<file path="config.mk">
export PLATFORM = ihp-sg13g2
export DESIGN_NAME = mmio_bus
export DESIGN_NICKNAME = d
export VERILOG_FILES = /design/src/rtl/mmio_pkg.sv /design/src/rtl/mmio_decode.sv /design/src/rtl/mmio_bus.sv
export SDC_FILE = /design/constraint.sdc
export NUM_CORES = 1
export LEC_CHECK = 0
export ABC_AREA = 1
export BUFFER_PORTS_ARGS = -buffer_cell sg13g2_buf_1
export CORE_ASPECT_RATIO = 0.75
export CORE_UTILIZATION = 50
export CTS_CLUSTER_SIZE = 8
export DETAILED_ROUTE_END_ITERATION = 6
export PLACE_DENSITY_LB_ADDON = 0.08
export SLEW_MARGIN = 20
export SYNTH_ARGS = -nofsm -noshare
export SYNTH_HDL_FRONTEND = slang
export SYNTH_HIERARCHICAL = 1
export SYNTH_SLANG_ARGS = --single-unit
export TNS_END_PERCENT = 30
</file>
<file path="constraint.sdc">
create_clock -name clk -period 5.3 [get_ports clk]
set_input_delay 1.06 -clock clk [delete_from_list [all_inputs] [get_ports clk]]
set_output_delay 1.06 -clock clk [all_outputs]
set_load 0.02 [all_outputs]
</file>
<file path="src/rtl/mmio_pkg.sv">
// mmio_pkg: shared FSM encoding, default address map and timeout for mmio_bus
package mmio_pkg;

    typedef enum logic [1:0] {
        ST_IDLE,
        ST_ACCESS,
        ST_RESP
    } state_e;

    localparam logic [31:0] BRAM_BASE   = 32'h0000_0000;
    localparam logic [31:0] BRAM_SIZE   = 32'h0000_1000;
    localparam logic [31:0] GPIO_BASE   = 32'h0000_1000;
    localparam logic [31:0] GPIO_SIZE   = 32'hFFFF_F000;
    localparam int          DEF_TIMEOUT = 15;

    function automatic int idx_width(input int n);
        return (n > 1) ? $clog2(n) : 1;
    endfunction

endpackage

</file>
<file path="src/rtl/mmio_decode.sv">
// mmio_decode: combinational region match with lowest-index priority and offset
module mmio_decode
    import mmio_pkg::*;
#(
    parameter int                         N_SLAVES  = 2,
    parameter int                         ADDR_W    = 32,
    parameter logic [N_SLAVES*ADDR_W-1:0] BASE_FLAT = {GPIO_BASE, BRAM_BASE},
    parameter logic [N_SLAVES*ADDR_W-1:0] SIZE_FLAT = {GPIO_SIZE, BRAM_SIZE},
    localparam int                        IDX_W     = idx_width(N_SLAVES)
) (
    input  logic [ADDR_W-1:0] addr,
    output logic              hit,
    output logic [IDX_W-1:0]  idx,
    output logic [ADDR_W-1:0] offset
);

    logic [N_SLAVES-1:0] match;

    genvar g;
    for (g = 0; g < N_SLAVES; g++) begin : g_rgn
        logic [ADDR_W-1:0] base;
        logic [ADDR_W-1:0] size;
        assign base     = BASE_FLAT[g*ADDR_W +: ADDR_W];
        assign size     = SIZE_FLAT[g*ADDR_W +: ADDR_W];
        assign match[g] = (size != '0) && (addr >= base) &&
                          ({1'b0, addr} < ({1'b0, base} + {1'b0, size}));
    end

    // Scan from the highest region down so the lowest matching index is left standing
    always_comb begin
        hit    = 1'b0;
        idx    = '0;
        offset = '0;
        for (int k = N_SLAVES - 1; k >= 0; k--) begin
            if (match[k]) begin
                hit    = 1'b1;
                idx    = IDX_W'(k);
                offset = addr - BASE_FLAT[k*ADDR_W +: ADDR_W];
            end
        end
    end

endmodule

</file>
<file path="src/rtl/mmio_bus.sv">
// mmio_bus: single-master MMIO interconnect with region decode, ack timeout and error count
module mmio_bus
    import mmio_pkg::*;
#(
    parameter int                         N_SLAVES  = 2,
    parameter int                         ADDR_W    = 32,
    parameter int                         DATA_W    = 32,
    parameter logic [N_SLAVES*ADDR_W-1:0] BASE_FLAT = {GPIO_BASE, BRAM_BASE},
    parameter logic [N_SLAVES*ADDR_W-1:0] SIZE_FLAT = {GPIO_SIZE, BRAM_SIZE},
    parameter int                         TIMEOUT   = DEF_TIMEOUT
) (
    input  logic                         clk,
    input  logic                         rst,
    input  logic                         req_valid,
    output logic                         req_ready,
    input  logic                         req_we,
    input  logic [ADDR_W-1:0]            req_addr,
    input  logic [DATA_W-1:0]            req_wdata,
    input  logic [DATA_W/8-1:0]          req_be,
    output logic                         rsp_valid,
    output logic [DATA_W-1:0]            rsp_rdata,
    output logic                         rsp_err,
    output logic [N_SLAVES-1:0]          s_sel,
    output logic                         s_we,
    output logic [ADDR_W-1:0]            s_addr,
    output logic [DATA_W-1:0]            s_wdata,
    output logic [DATA_W/8-1:0]          s_be,
    input  logic [N_SLAVES-1:0]          s_ack,
    input  logic [N_SLAVES*DATA_W-1:0]   s_rdata,
    output logic [7:0]                   err_count
);

    localparam int IDX_W = idx_width(N_SLAVES);

    state_e              state_q, state_d;
    logic                we_q;
    logic [IDX_W-1:0]    idx_q;
    logic [ADDR_W-1:0]   off_q;
    logic [DATA_W-1:0]   wdata_q;
    logic [DATA_W/8-1:0] be_q;
    logic [7:0]          tmo_q, tmo_d;
    logic [DATA_W-1:0]   rdata_q, rdata_d;
    logic                rerr_q, rerr_d;
    logic [7:0]          cnt_q, cnt_d;
    logic                dec_hit;
    logic [IDX_W-1:0]    dec_idx;
    logic [ADDR_W-1:0]   dec_off;
    logic                accept;
    logic                ack;
    logic                err_evt;

    mmio_decode #(
        .N_SLAVES  (N_SLAVES),
        .ADDR_W    (ADDR_W),
        .BASE_FLAT (BASE_FLAT),
        .SIZE_FLAT (SIZE_FLAT)
    ) u_decode (
        .addr   (req_addr),
        .hit    (dec_hit),
        .idx    (dec_idx),
        .offset (dec_off)
    );

    assign req_ready = (state_q == ST_IDLE);
    assign accept    = req_valid && req_ready;
    assign ack       = s_ack[idx_q];
    assign s_sel     = (state_q == ST_ACCESS) ? (N_SLAVES'(1) << idx_q) : '0;
    assign s_we      = we_q;
    assign s_addr    = off_q;
    assign s_wdata   = wdata_q;
    assign s_be      = be_q;
    assign rsp_valid = (state_q == ST_RESP);
    assign rsp_rdata = rdata_q;
    assign rsp_err   = rerr_q;
    assign err_count = cnt_q;

    // Next state, timeout count and response capture; an ack beats a same-cycle timeout
    always_comb begin
        state_d = state_q;
        tmo_d   = tmo_q;
        rdata_d = rdata_q;
        rerr_d  = rerr_q;
        err_evt = 1'b0;
        unique case (state_q)
            ST_IDLE: begin
                if (accept) begin
                    tmo_d = '0;
                    if (dec_hit) begin
                        state_d = ST_ACCESS;
                    end else begin
                        state_d = ST_RESP;
                        rdata_d = '0;
                        rerr_d  = 1'b1;
                        err_evt = 1'b1;
                    end
                end
            end
            ST_ACCESS: begin
                if (ack) begin
                    state_d = ST_RESP;
                    rdata_d = we_q ? '0 : s_rdata[idx_q*DATA_W +: DATA_W];
                    rerr_d  = 1'b0;
                end else if (tmo_q == 8'(TIMEOUT - 1)) begin
                    state_d = ST_RESP;
                    rdata_d = '0;
                    rerr_d  = 1'b1;
                    err_evt = 1'b1;
                end else begin
                    tmo_d = tmo_q + 8'd1;
                end
            end
            ST_RESP: state_d = ST_IDLE;
            default: state_d = ST_IDLE;
        endcase
        cnt_d = (err_evt && cnt_q != 8'hFF) ? cnt_q + 8'd1 : cnt_q;
    end

    // State and response registers; request fields are captured on acceptance
    always_ff @(posedge clk) begin
        if (rst) begin
            state_q <= ST_IDLE;
            we_q    <= 1'b0;
            idx_q   <= '0;
            off_q   <= '0;
            wdata_q <= '0;
            be_q    <= '0;
            tmo_q   <= '0;
            rdata_q <= '0;
            rerr_q  <= 1'b0;
            cnt_q   <= '0;
        end else begin
            state_q <= state_d;
            tmo_q   <= tmo_d;
            rdata_q <= rdata_d;
            rerr_q  <= rerr_d;
            cnt_q   <= cnt_d;
            if (accept) begin
                we_q    <= req_we;
                idx_q   <= dec_idx;
                off_q   <= dec_off;
                wdata_q <= req_wdata;
                be_q    <= req_be;
            end
        end
    end

endmodule

</file>
==> results.toml, run 1 <==
[floorplanning]
coreArea_mm2 = 0.0223
placementRows = 34
pin_count = 252
start_util_pct = 51.0
die_w_um = 209
dieArea_mm2 = 0.0346
tap_cells = 0
die_y_um = 166

[clock_network]
cts_buffers = 49
cts_num_sinks = 121
ctsResizeCount = 0
cts_setup_buffers = 0
cts_tree = "built"
cts_hold_repair.buffers = 0
clkTransAtPathRegs_ns = 0.02
root_buffer = "buf_8"
cts_buffer_depth = 3
insertion_delay_ns = 0.37
cts_max_level = 5

[synth]
ys_warn_count = 4
muxShareOfSynthArea_pct = 0
yosysSeqAreaShare_pct = 52.2
avgSynthCellArea_um2 = 15.0
synthCells = 759
synth_area_mm2 = 0.0114
synth_top_cell_by_area = "dfrbpq_1"
synth-main-ff-cell = "dfrbpq_1"
synth_area_leaders = "dfrbpq_1 52%, a21oi_1 11%, o21ai_1 8.5%, inv_1 4.8%, nand2_1 4.3%"
synth.distinct_cells = 28
post-synth-top-count-cell = "a21oi_1"
ys_seq_elements = 121
synth_comb_area_leader = "compound AO/OA/AOI/OAI gates"
synth.top_cells.by_count = "133 x a21oi_1, 121 x dfrbpq_1, 106 x o21ai_1, 100 x inv_1, 68 x nand2_1"
synth_top_cell_area_share_pct = 52.2
synth_xor_area_share_pct = 0.384
yosys.area_share.simple_pct = 17.4
synth_compound_area_share_pct = 19.2

[cells_and_area]
final_layout_size_suffix_gt1_share_pct = 8.26
n_antenna_cell = 0
final_cells = 1187
fill_cells = 1142
design_area_mm2 = 0.0154
area_growth_pct = 36.0
fin_util_pct = 69.3
fin_nets = 1320

[global_routing]
antenna_found_initial = 0
grt_pass1_wl_um = 38800
track_usage_pct = 9.74
grt_start_max_net_pins = 17
first_global_vias = 6163
grt-ovfl-total = 0

[route]
metal2Wirelength_um = 14100
vias_per_cell = 4.88
routed_wl_um = 25400
detail_route.first_pass.iterations = 4
drc_errors = 0
wl_metal3_um = 11000
ant_nets = 0
post_drt_wl_per_cell_um = 21.4
drt_iter0_markers = 248
wl_metal4_um = 307
vias = 5792

[sta]
fin_crit_ns = 2.59
finClkSkew_ns = 0.00874
finalSetupTns_ns = 0
clock.fmax_mhz = 387
max_slew_margin_pct = 86.2
timing.hold.ws_ns = 0.281
fin_crit_sh_pct = 48.8
setup_violations = 0
tightest_slew_ns = 0.346
finalMaxSlewViolations = 0
drv_fanout = 1
rsz0062_at_grt = "no"
hold_viol = 0

[critical_path]
crit_path_frequent_cell = "nand4_1"
crit_path_end_kind = "flip-flop"
cp.depth = 14
worst_setup_path_start_kind = "input port"
crit_buf_inv = 2
crit_path_max_incr_delay_ns = 0.21
r2r-start = "state_q[1]"
critPathSlowestCell = "nand4_1"
critical-path-top-delay-family = "simple AND/OR/NAND/NOR gates"
crit_type = "input port to flip-flop"
worstPathMaxFanout = 7
worstPathRequired_ns = 5.54
r2r_cells = 12
rrSetupSlack_ns = 3.48
path_cells = "buf_1, nor2_2, nand4_1, nor3_2, nand4_1, nor3_1, nand4_1, nor3_2, nand2_2, nor2_2, buf_1, nor2_1, o21ai_1, a21oi_1"
reg2reg_to = "rsp_rdata[10]"
cp_data_arrival_time_ns = 2.82

[place]
dp.cells = 1131
port_buffers = 251
dp_hpwl_um = 20600
postPlaceCellArea_mm2 = 0.0139
gp_congestion = 0.615

[power]
p_leak_nw = 505
power_density_mw_per_mm2 = 183
worst_ir_drop_vdd_uv = 2790

[min_path]
hold_start = "s_wdata[27]"
whs_endpoint = "s_wdata[27]"
worstHoldPathCells = 2
hp-class = "flip-flop to flip-flop"

[run_status]
violations = "max-fanout violations"
status = "complete, but fails checks"

[flow_run]
maxCapViolCount = 0
state kept, by name (all words and copies together) (netlist names), 2 cells and up:
| signal | count |
|---|---|
| rsp_rdata | 32 |
| s_addr | 32 |
| s_wdata | 32 |
| state_q | 2 |
| tmo_q | 8 |
| s_be | 4 |
| err_count | 8 |
logic make-up (layout without fill, tap and decap cells):
| logic type | count (synthesis) | in the layout |
|---|---|---|
| AO/OA/AOI/OAI | 240 | 240 |
| AND/OR/NAND/NOR | 224 | 224 |
| other | 2 | 122 |
| buffers and inverters | 169 | 477 |
| flip-flops | 121 | 121 |
| XOR/XNOR | 3 | 3 |
layout by cell type (no fill, tap or decap), drive strengths merged:
cell,synthesis,routed
buf,60,361
a21oi,134,134
tiehi,2,122
dfrbpq,121,121
inv,109,116
o21ai,106,106
nand2,86,86
nand2b,47,47
nor2,45,45
nor3,20,20
nand3,11,11
nor2b,7,7
nand4,6,6
xnor2,2,2
and3,1,1
xor2,1,1
or2,1,1
cell type report:
type | count | area [um2] | area share [%]
flip-flops and latches | 121 | 5930 | 38.4
multi-input cells | 467 | 4200 | 27.2
inverters | 109 | 617 | 4.00
clock buffers | 49 | 1500 | 9.74
repair buffers | 312 | 2260 | 14.7
clock inverters | 7 | 38.1 | 0.247
tie cells | 122 | 885 | 5.74
through the flow:
stage	worst slack, ns	power (mW)
4_1_cts	2.73	2.84
3_3_place_gp	2.42	1.59
3_5_place_dp	2.35	1.60
6_report	2.71	2.83
5_1_grt	2.49	2.93
2_1_floorplan	2.69	1.51
worst min-delay path, cell delays in order (launching register included):
cell      delay, ns
dfrbpq_1       0.17
inv_1          0.03
a21oi_1        0.05
layer usage:
layer | vias up | track usage, % | share of wire [%]
Metal2 | 2474 | 24.8 | 56
Metal1 | 3263 | - | -
Metal5 | - | 0 | 0
Metal3 | 55 | 15.4 | 43
Metal4 | 0 | 0 | 1.2
where the power goes:
| group | switching (mW) | internal [mW] |
|---|---|---|
| clock network | 0.348 | 0.896 |
| registers | 0.0221 | 1.31 |
| logic | 0.165 | 0.0861 |
| total | 0.536 | 2.30 |
worst max path at each step:
stage                 start    endpoint
6_report       req_addr[12]  s_addr[27]
5_1_grt        req_addr[12]  s_addr[29]
4_1_cts        req_addr[12]  s_addr[29]
3_5_place_dp   req_addr[12]  s_addr[29]
3_3_place_gp   req_addr[12]  s_addr[14]
2_1_floorplan  req_addr[12]  s_addr[21]
Power figures use the tool's default switching activity.
==> run 2, diff against run 1 <==
Clock period 5.3 ns to 2.5 ns, I/O delays scaled along.
==> run 2 against run 1 <==
Net effect: the run still ends with max-fanout violations unresolved; clock-buffer cell count unchanged; non-clock buffer count up 3; via count up 1.8%; total power up 110%; largest power group unchanged; sequential cell count unchanged; first-iteration DRC count down 19%; critical endpoint is now s_addr[22]; critical path type unchanged.
==> results.toml, run 2 (synthesized netlist as in run 1, its figures left out) <==
[global_routing]
first_global_vias = 6045
grt_pass1_wl_um = 38800
grt_start_max_net_pins = 17
grt-ovfl-total = 0
track_usage_pct = 9.73
antenna_found_initial = 0

[place]
gp_congestion = 0.614
port_buffers = 251
dp_hpwl_um = 20600
place_ws_ns = 0.108

[cells_and_area]
final_cell_mix = "314 x buf_1, 133 x a21oi_1, 122 x tiehi, 121 x dfrbpq_1, 107 x inv_1"
fin_nets = 1323
final_layout_size_suffix_gt1_share_pct = 8.32
area_growth_pct = 36.2
mostFrequentLayoutCell = "buf_1"
n_antenna_cell = 0
fin_util_pct = 69.4

[floorplanning]
die_w_um = 209
pin_count = 252
tap_cells = 0
placementRows = 34
coreArea_mm2 = 0.0223
die_y_um = 166
dieArea_mm2 = 0.0346
start_util_pct = 51.0

[run_status]
violations = "max-fanout violations"
status = "complete, but fails checks"

[sta]
fin_crit_sh_pct = 82.9
rsz0062_at_grt = "no"
setup_ws_ns = 0.428
tightest_slew_ns = 0.281
drv_fanout = 1
finClkSkew_ns = 0.00655
setup_violations = 0
finalMaxSlewViolations = 0
max_slew_margin_pct = 88.8
fin_crit_ns = 2.07
hold_viol = 0
finalSetupTns_ns = 0
timing.hold.ws_ns = 0.281
clock.fmax_mhz = 483

[critical_path]
worstPathMaxFanout = 7
r2r-start = "state_q[0]"
startpoint = "req_addr[12]"
r2r_cells = 8
crit_path_end_kind = "flip-flop"
worst_setup_path_start_kind = "input port"
worstPathRequired_ns = 2.73
rrSetupSlack_ns = 1.01
cp_data_arrival_time_ns = 2.30
crit_type = "input port to flip-flop"

[min_path]
hold_start = "s_addr[7]"
hp-class = "flip-flop to flip-flop"
worstHoldPathCells = 2

[power]
p_leak_nw = 507
fin_total_pwr_mw = 6.02
worst_ir_drop_vdd_uv = 8150
power_density_mw_per_mm2 = 389

[route]
vias = 5895
ant_nets = 0
detail_route.first_pass.iterations = 4
drt_iter0_markers = 200
wl_metal3_um = 11000
post_drt_wl_per_cell_um = 21.5
vias_per_cell = 4.95
drc_errors = 0
routed_wl_um = 25600
metal2Wirelength_um = 14100
wl_metal4_um = 519

[clock_network]
cts_setup_buffers = 0
cts_buffers = 49
cts_tree = "built"
cts_hold_repair.buffers = 0
cts_max_level = 5
cts_buffer_depth = 3
root_buffer = "buf_8"
insertion_delay_ns = 0.36
ctsResizeCount = 0
cts_num_sinks = 121
clkTransAtPathRegs_ns = 0.02

[flow_run]
maxCapViolCount = 0
[run 2: cell types whose count changed in the layout (fill, tap and decap cells not counted)]
cell	before	now
buf_1	312	314
buf_2	0	1
[run 2: final timing paths]
| kind | end |
|---|---|
| worst max register to register | s_wdata[24] |
| worst max-delay path | s_addr[22] |
| worst min-delay path | s_addr[7] |
| worst min register to register | s_addr[7] |
[run 2: through the flow]
| step | area (um2) | std cells |
|---|---|---|
| floorplan | 12200 | 879 |
| global placement | 13900 | 1134 |
| detailed placement | 13900 | 1134 |
| CTS | 15500 | 1190 |
| global route | 15500 | 1190 |
| finish | 15500 | 1190 |
[run 2: layer usage]
layer	global-route usage, %	vias up	share of wire, %
Metal5	0	-	0
Metal1	-	3270	-
Metal2	24.7	2530	55
Metal3	15.4	95	43
Metal4	0	0	2.0
[run 2: critical path: stages]
cell and delay [ns]:
buf_1 0.08, nor2_2 0.08, nand4_1 0.16, nor3_2 0.13
nand4_1 0.21, nor3_1 0.14, nand4_1 0.22, nor3_2 0.17
nand2_2 0.09, nor2_2 0.12, buf_1 0.18, a21oi_1 0.07
o21ai_1 0.11, a21oi_1 0.06
[run 2: power by group]
part	total (mW)	internal (mW)	switching, mW
Combinational	0.540	0.185	0.355
Sequential	2.83	2.79	0.0448
Clock	2.65	1.90	0.749
[run 2: layout make-up]
| type | count | area (um2) |
|---|---|---|
| Clock buffer | 49 | 1500 |
| Clock inverter | 7 | 38.1 |
| Fill cell | 1132 | 6810 |
| Inverter | 109 | 617 |
| Multi-Input combinational cell | 467 | 4200 |
| Sequential cell | 121 | 5930 |
| Tie cell | 122 | 885 |
| Timing Repair Buffer | 315 | 2290 |
==> run 3, diff against run 2 <==
Settings changed: CORE_UTILIZATION 50 to 46.
Clock period 2.5 ns to 1.8 ns, I/O delays scaled along.
==> run 3 against run 2 <==
Net effect: the run still ends with max-fanout violations unresolved; total power up 39%; register-to-register slack worse by 0.59 ns; sequential cell count unchanged; critical path type unchanged; critical endpoint is now s_addr[14]; highest routed layer unchanged.
==> results.toml, run 3 (synthesized netlist as in run 1, its figures left out) <==
[critical_path]
r2r_cells = 8
worstPathRequired_ns = 2.04
cp_data_arrival_time_ns = 1.81
worstPathMaxFanout = 5
reg2reg_to = "rsp_rdata[16]"
r2r-start = "idx_q"
worst_setup_path_start_kind = "input port"
startpoint = "req_addr[12]"
crit_type = "input port to flip-flop"
rrSetupSlack_ns = 0.42
crit_path_end_kind = "flip-flop"

[sta]
setup_violations = 0
finalSetupTns_ns = 0
timing.hold.ws_ns = 0.202
setup_ws_ns = 0.227
drv_fanout = 1
hold_viol = 0
finClkSkew_ns = 0.00709
fin_crit_sh_pct = 87.4
tightest_slew_ns = 0.404
max_slew_margin_pct = 83.9
clock.fmax_mhz = 636
fin_crit_ns = 1.57
finalMaxSlewViolations = 0
rsz0062_at_grt = "no"

[floorplanning]
die_w_um = 216
dieArea_mm2 = 0.0370
start_util_pct = 47.4
tap_cells = 0
pin_count = 252
coreArea_mm2 = 0.0239
die_y_um = 171
placementRows = 35

[route]
post_drt_wl_per_cell_um = 21.4
wl_metal4_um = 257
drt_iter0_markers = 187
detail_route.first_pass.iterations = 4
ant_nets = 0
drc_errors = 0
routed_wl_um = 26100
vias = 5909
wl_metal3_um = 11800
metal2Wirelength_um = 14000
vias_per_cell = 4.86

[cells_and_area]
fin_nets = 1348
final_cells = 1215
fin_util_pct = 65.4
n_antenna_cell = 0
area_growth_pct = 38.0
mostFrequentLayoutCell = "buf_1"
final_cell_mix = "336 x buf_1, 133 x a21oi_1, 122 x tiehi, 121 x dfrbpq_1, 107 x inv_1"
design_area_mm2 = 0.0157
final_layout_size_suffix_gt1_share_pct = 8.40

[clock_network]
clkTransAtPathRegs_ns = 0.02
cts_num_sinks = 121
ctsResizeCount = 0
root_buffer = "buf_8"
cts_hold_repair.buffers = 0
insertion_delay_ns = 0.36
cts_buffers = 49
cts_max_level = 5
cts_buffer_depth = 3
cts_tree = "built"
cts_setup_buffers = 0

[global_routing]
track_usage_pct = 9.30
first_global_vias = 6195
grt_start_max_net_pins = 17
grt-ovfl-total = 0
grt_pass1_wl_um = 39700
antenna_found_initial = 0

[place]
port_buffers = 251
dp_hpwl_um = 21400
dp.cells = 1159
postPlaceCellArea_mm2 = 0.0141
gp_congestion = 0.599
place_ws_ns = -0.164

[power]
p_leak_nw = 589
power_density_mw_per_mm2 = 533
worst_ir_drop_vdd_uv = 6700
fin_total_pwr_mw = 8.35

[run_status]
violations = "max-fanout violations"
status = "complete, but fails checks"

[min_path]
worstHoldPathCells = 3
whs_endpoint = "s_be[3]"
hold_start = "req_be[3]"
hp-class = "input port to flip-flop"

[flow_run]
maxCapViolCount = 0
[run 3: cell count changes in the layout (fill, tap and decap cells not counted)]
cell / before / now
buf_1: 314 / 336
buf_2: 1 / 3
buf_8: 33 / 34
[run 3: final cells by class]
class / instances / area [um2]
fill: 1312 / 8280
inverter: 109 / 617
clock inverter: 7 / 38.1
multi-input combinational: 467 / 4200
tie: 122 / 885
sequential: 121 / 5930
clock buffer: 49 / 1500
timing repair buffer: 340 / 2490
[run 3: power breakdown]
part | switching, mW | internal [mW] | total, mW
Clock | 1.02 | 2.64 | 3.66
Sequential | 0.0654 | 3.87 | 3.93
Combinational | 0.493 | 0.261 | 0.754
Total | 1.58 | 6.77 | 8.35
[run 3: worst max path at each step]
stage                 end  cells after the start
2_1_floorplan  s_addr[21]                     13
3_3_place_gp   s_addr[17]                     14
3_5_place_dp   s_addr[17]                     14
4_1_cts        s_addr[14]                     14
5_1_grt        s_addr[21]                     14
6_report       s_addr[14]                     14
[run 3: critical path, cell delays in order]
cell and delay [ns]:
buf_1 0.06, nor2_2 0.06, nand4_1 0.14, nor3_2 0.11
nand4_1 0.13, nor3_1 0.11, nand4_1 0.17, nor3_2 0.12
nand2_2 0.07, nor2_2 0.13, buf_2 0.13, a21oi_1 0.04
o21ai_1 0.10, a21oi_1 0.04
[run 3: routing by layer]
layer   vias to the layer above  global-route usage [%]  part of all wire [%]
Metal5                        -                       0                     0
Metal4                        0                       0                  0.99
Metal3                       47                    15.4                    45
Metal2                     2536                    22.6                    54
Metal1                     3326                       -                     -
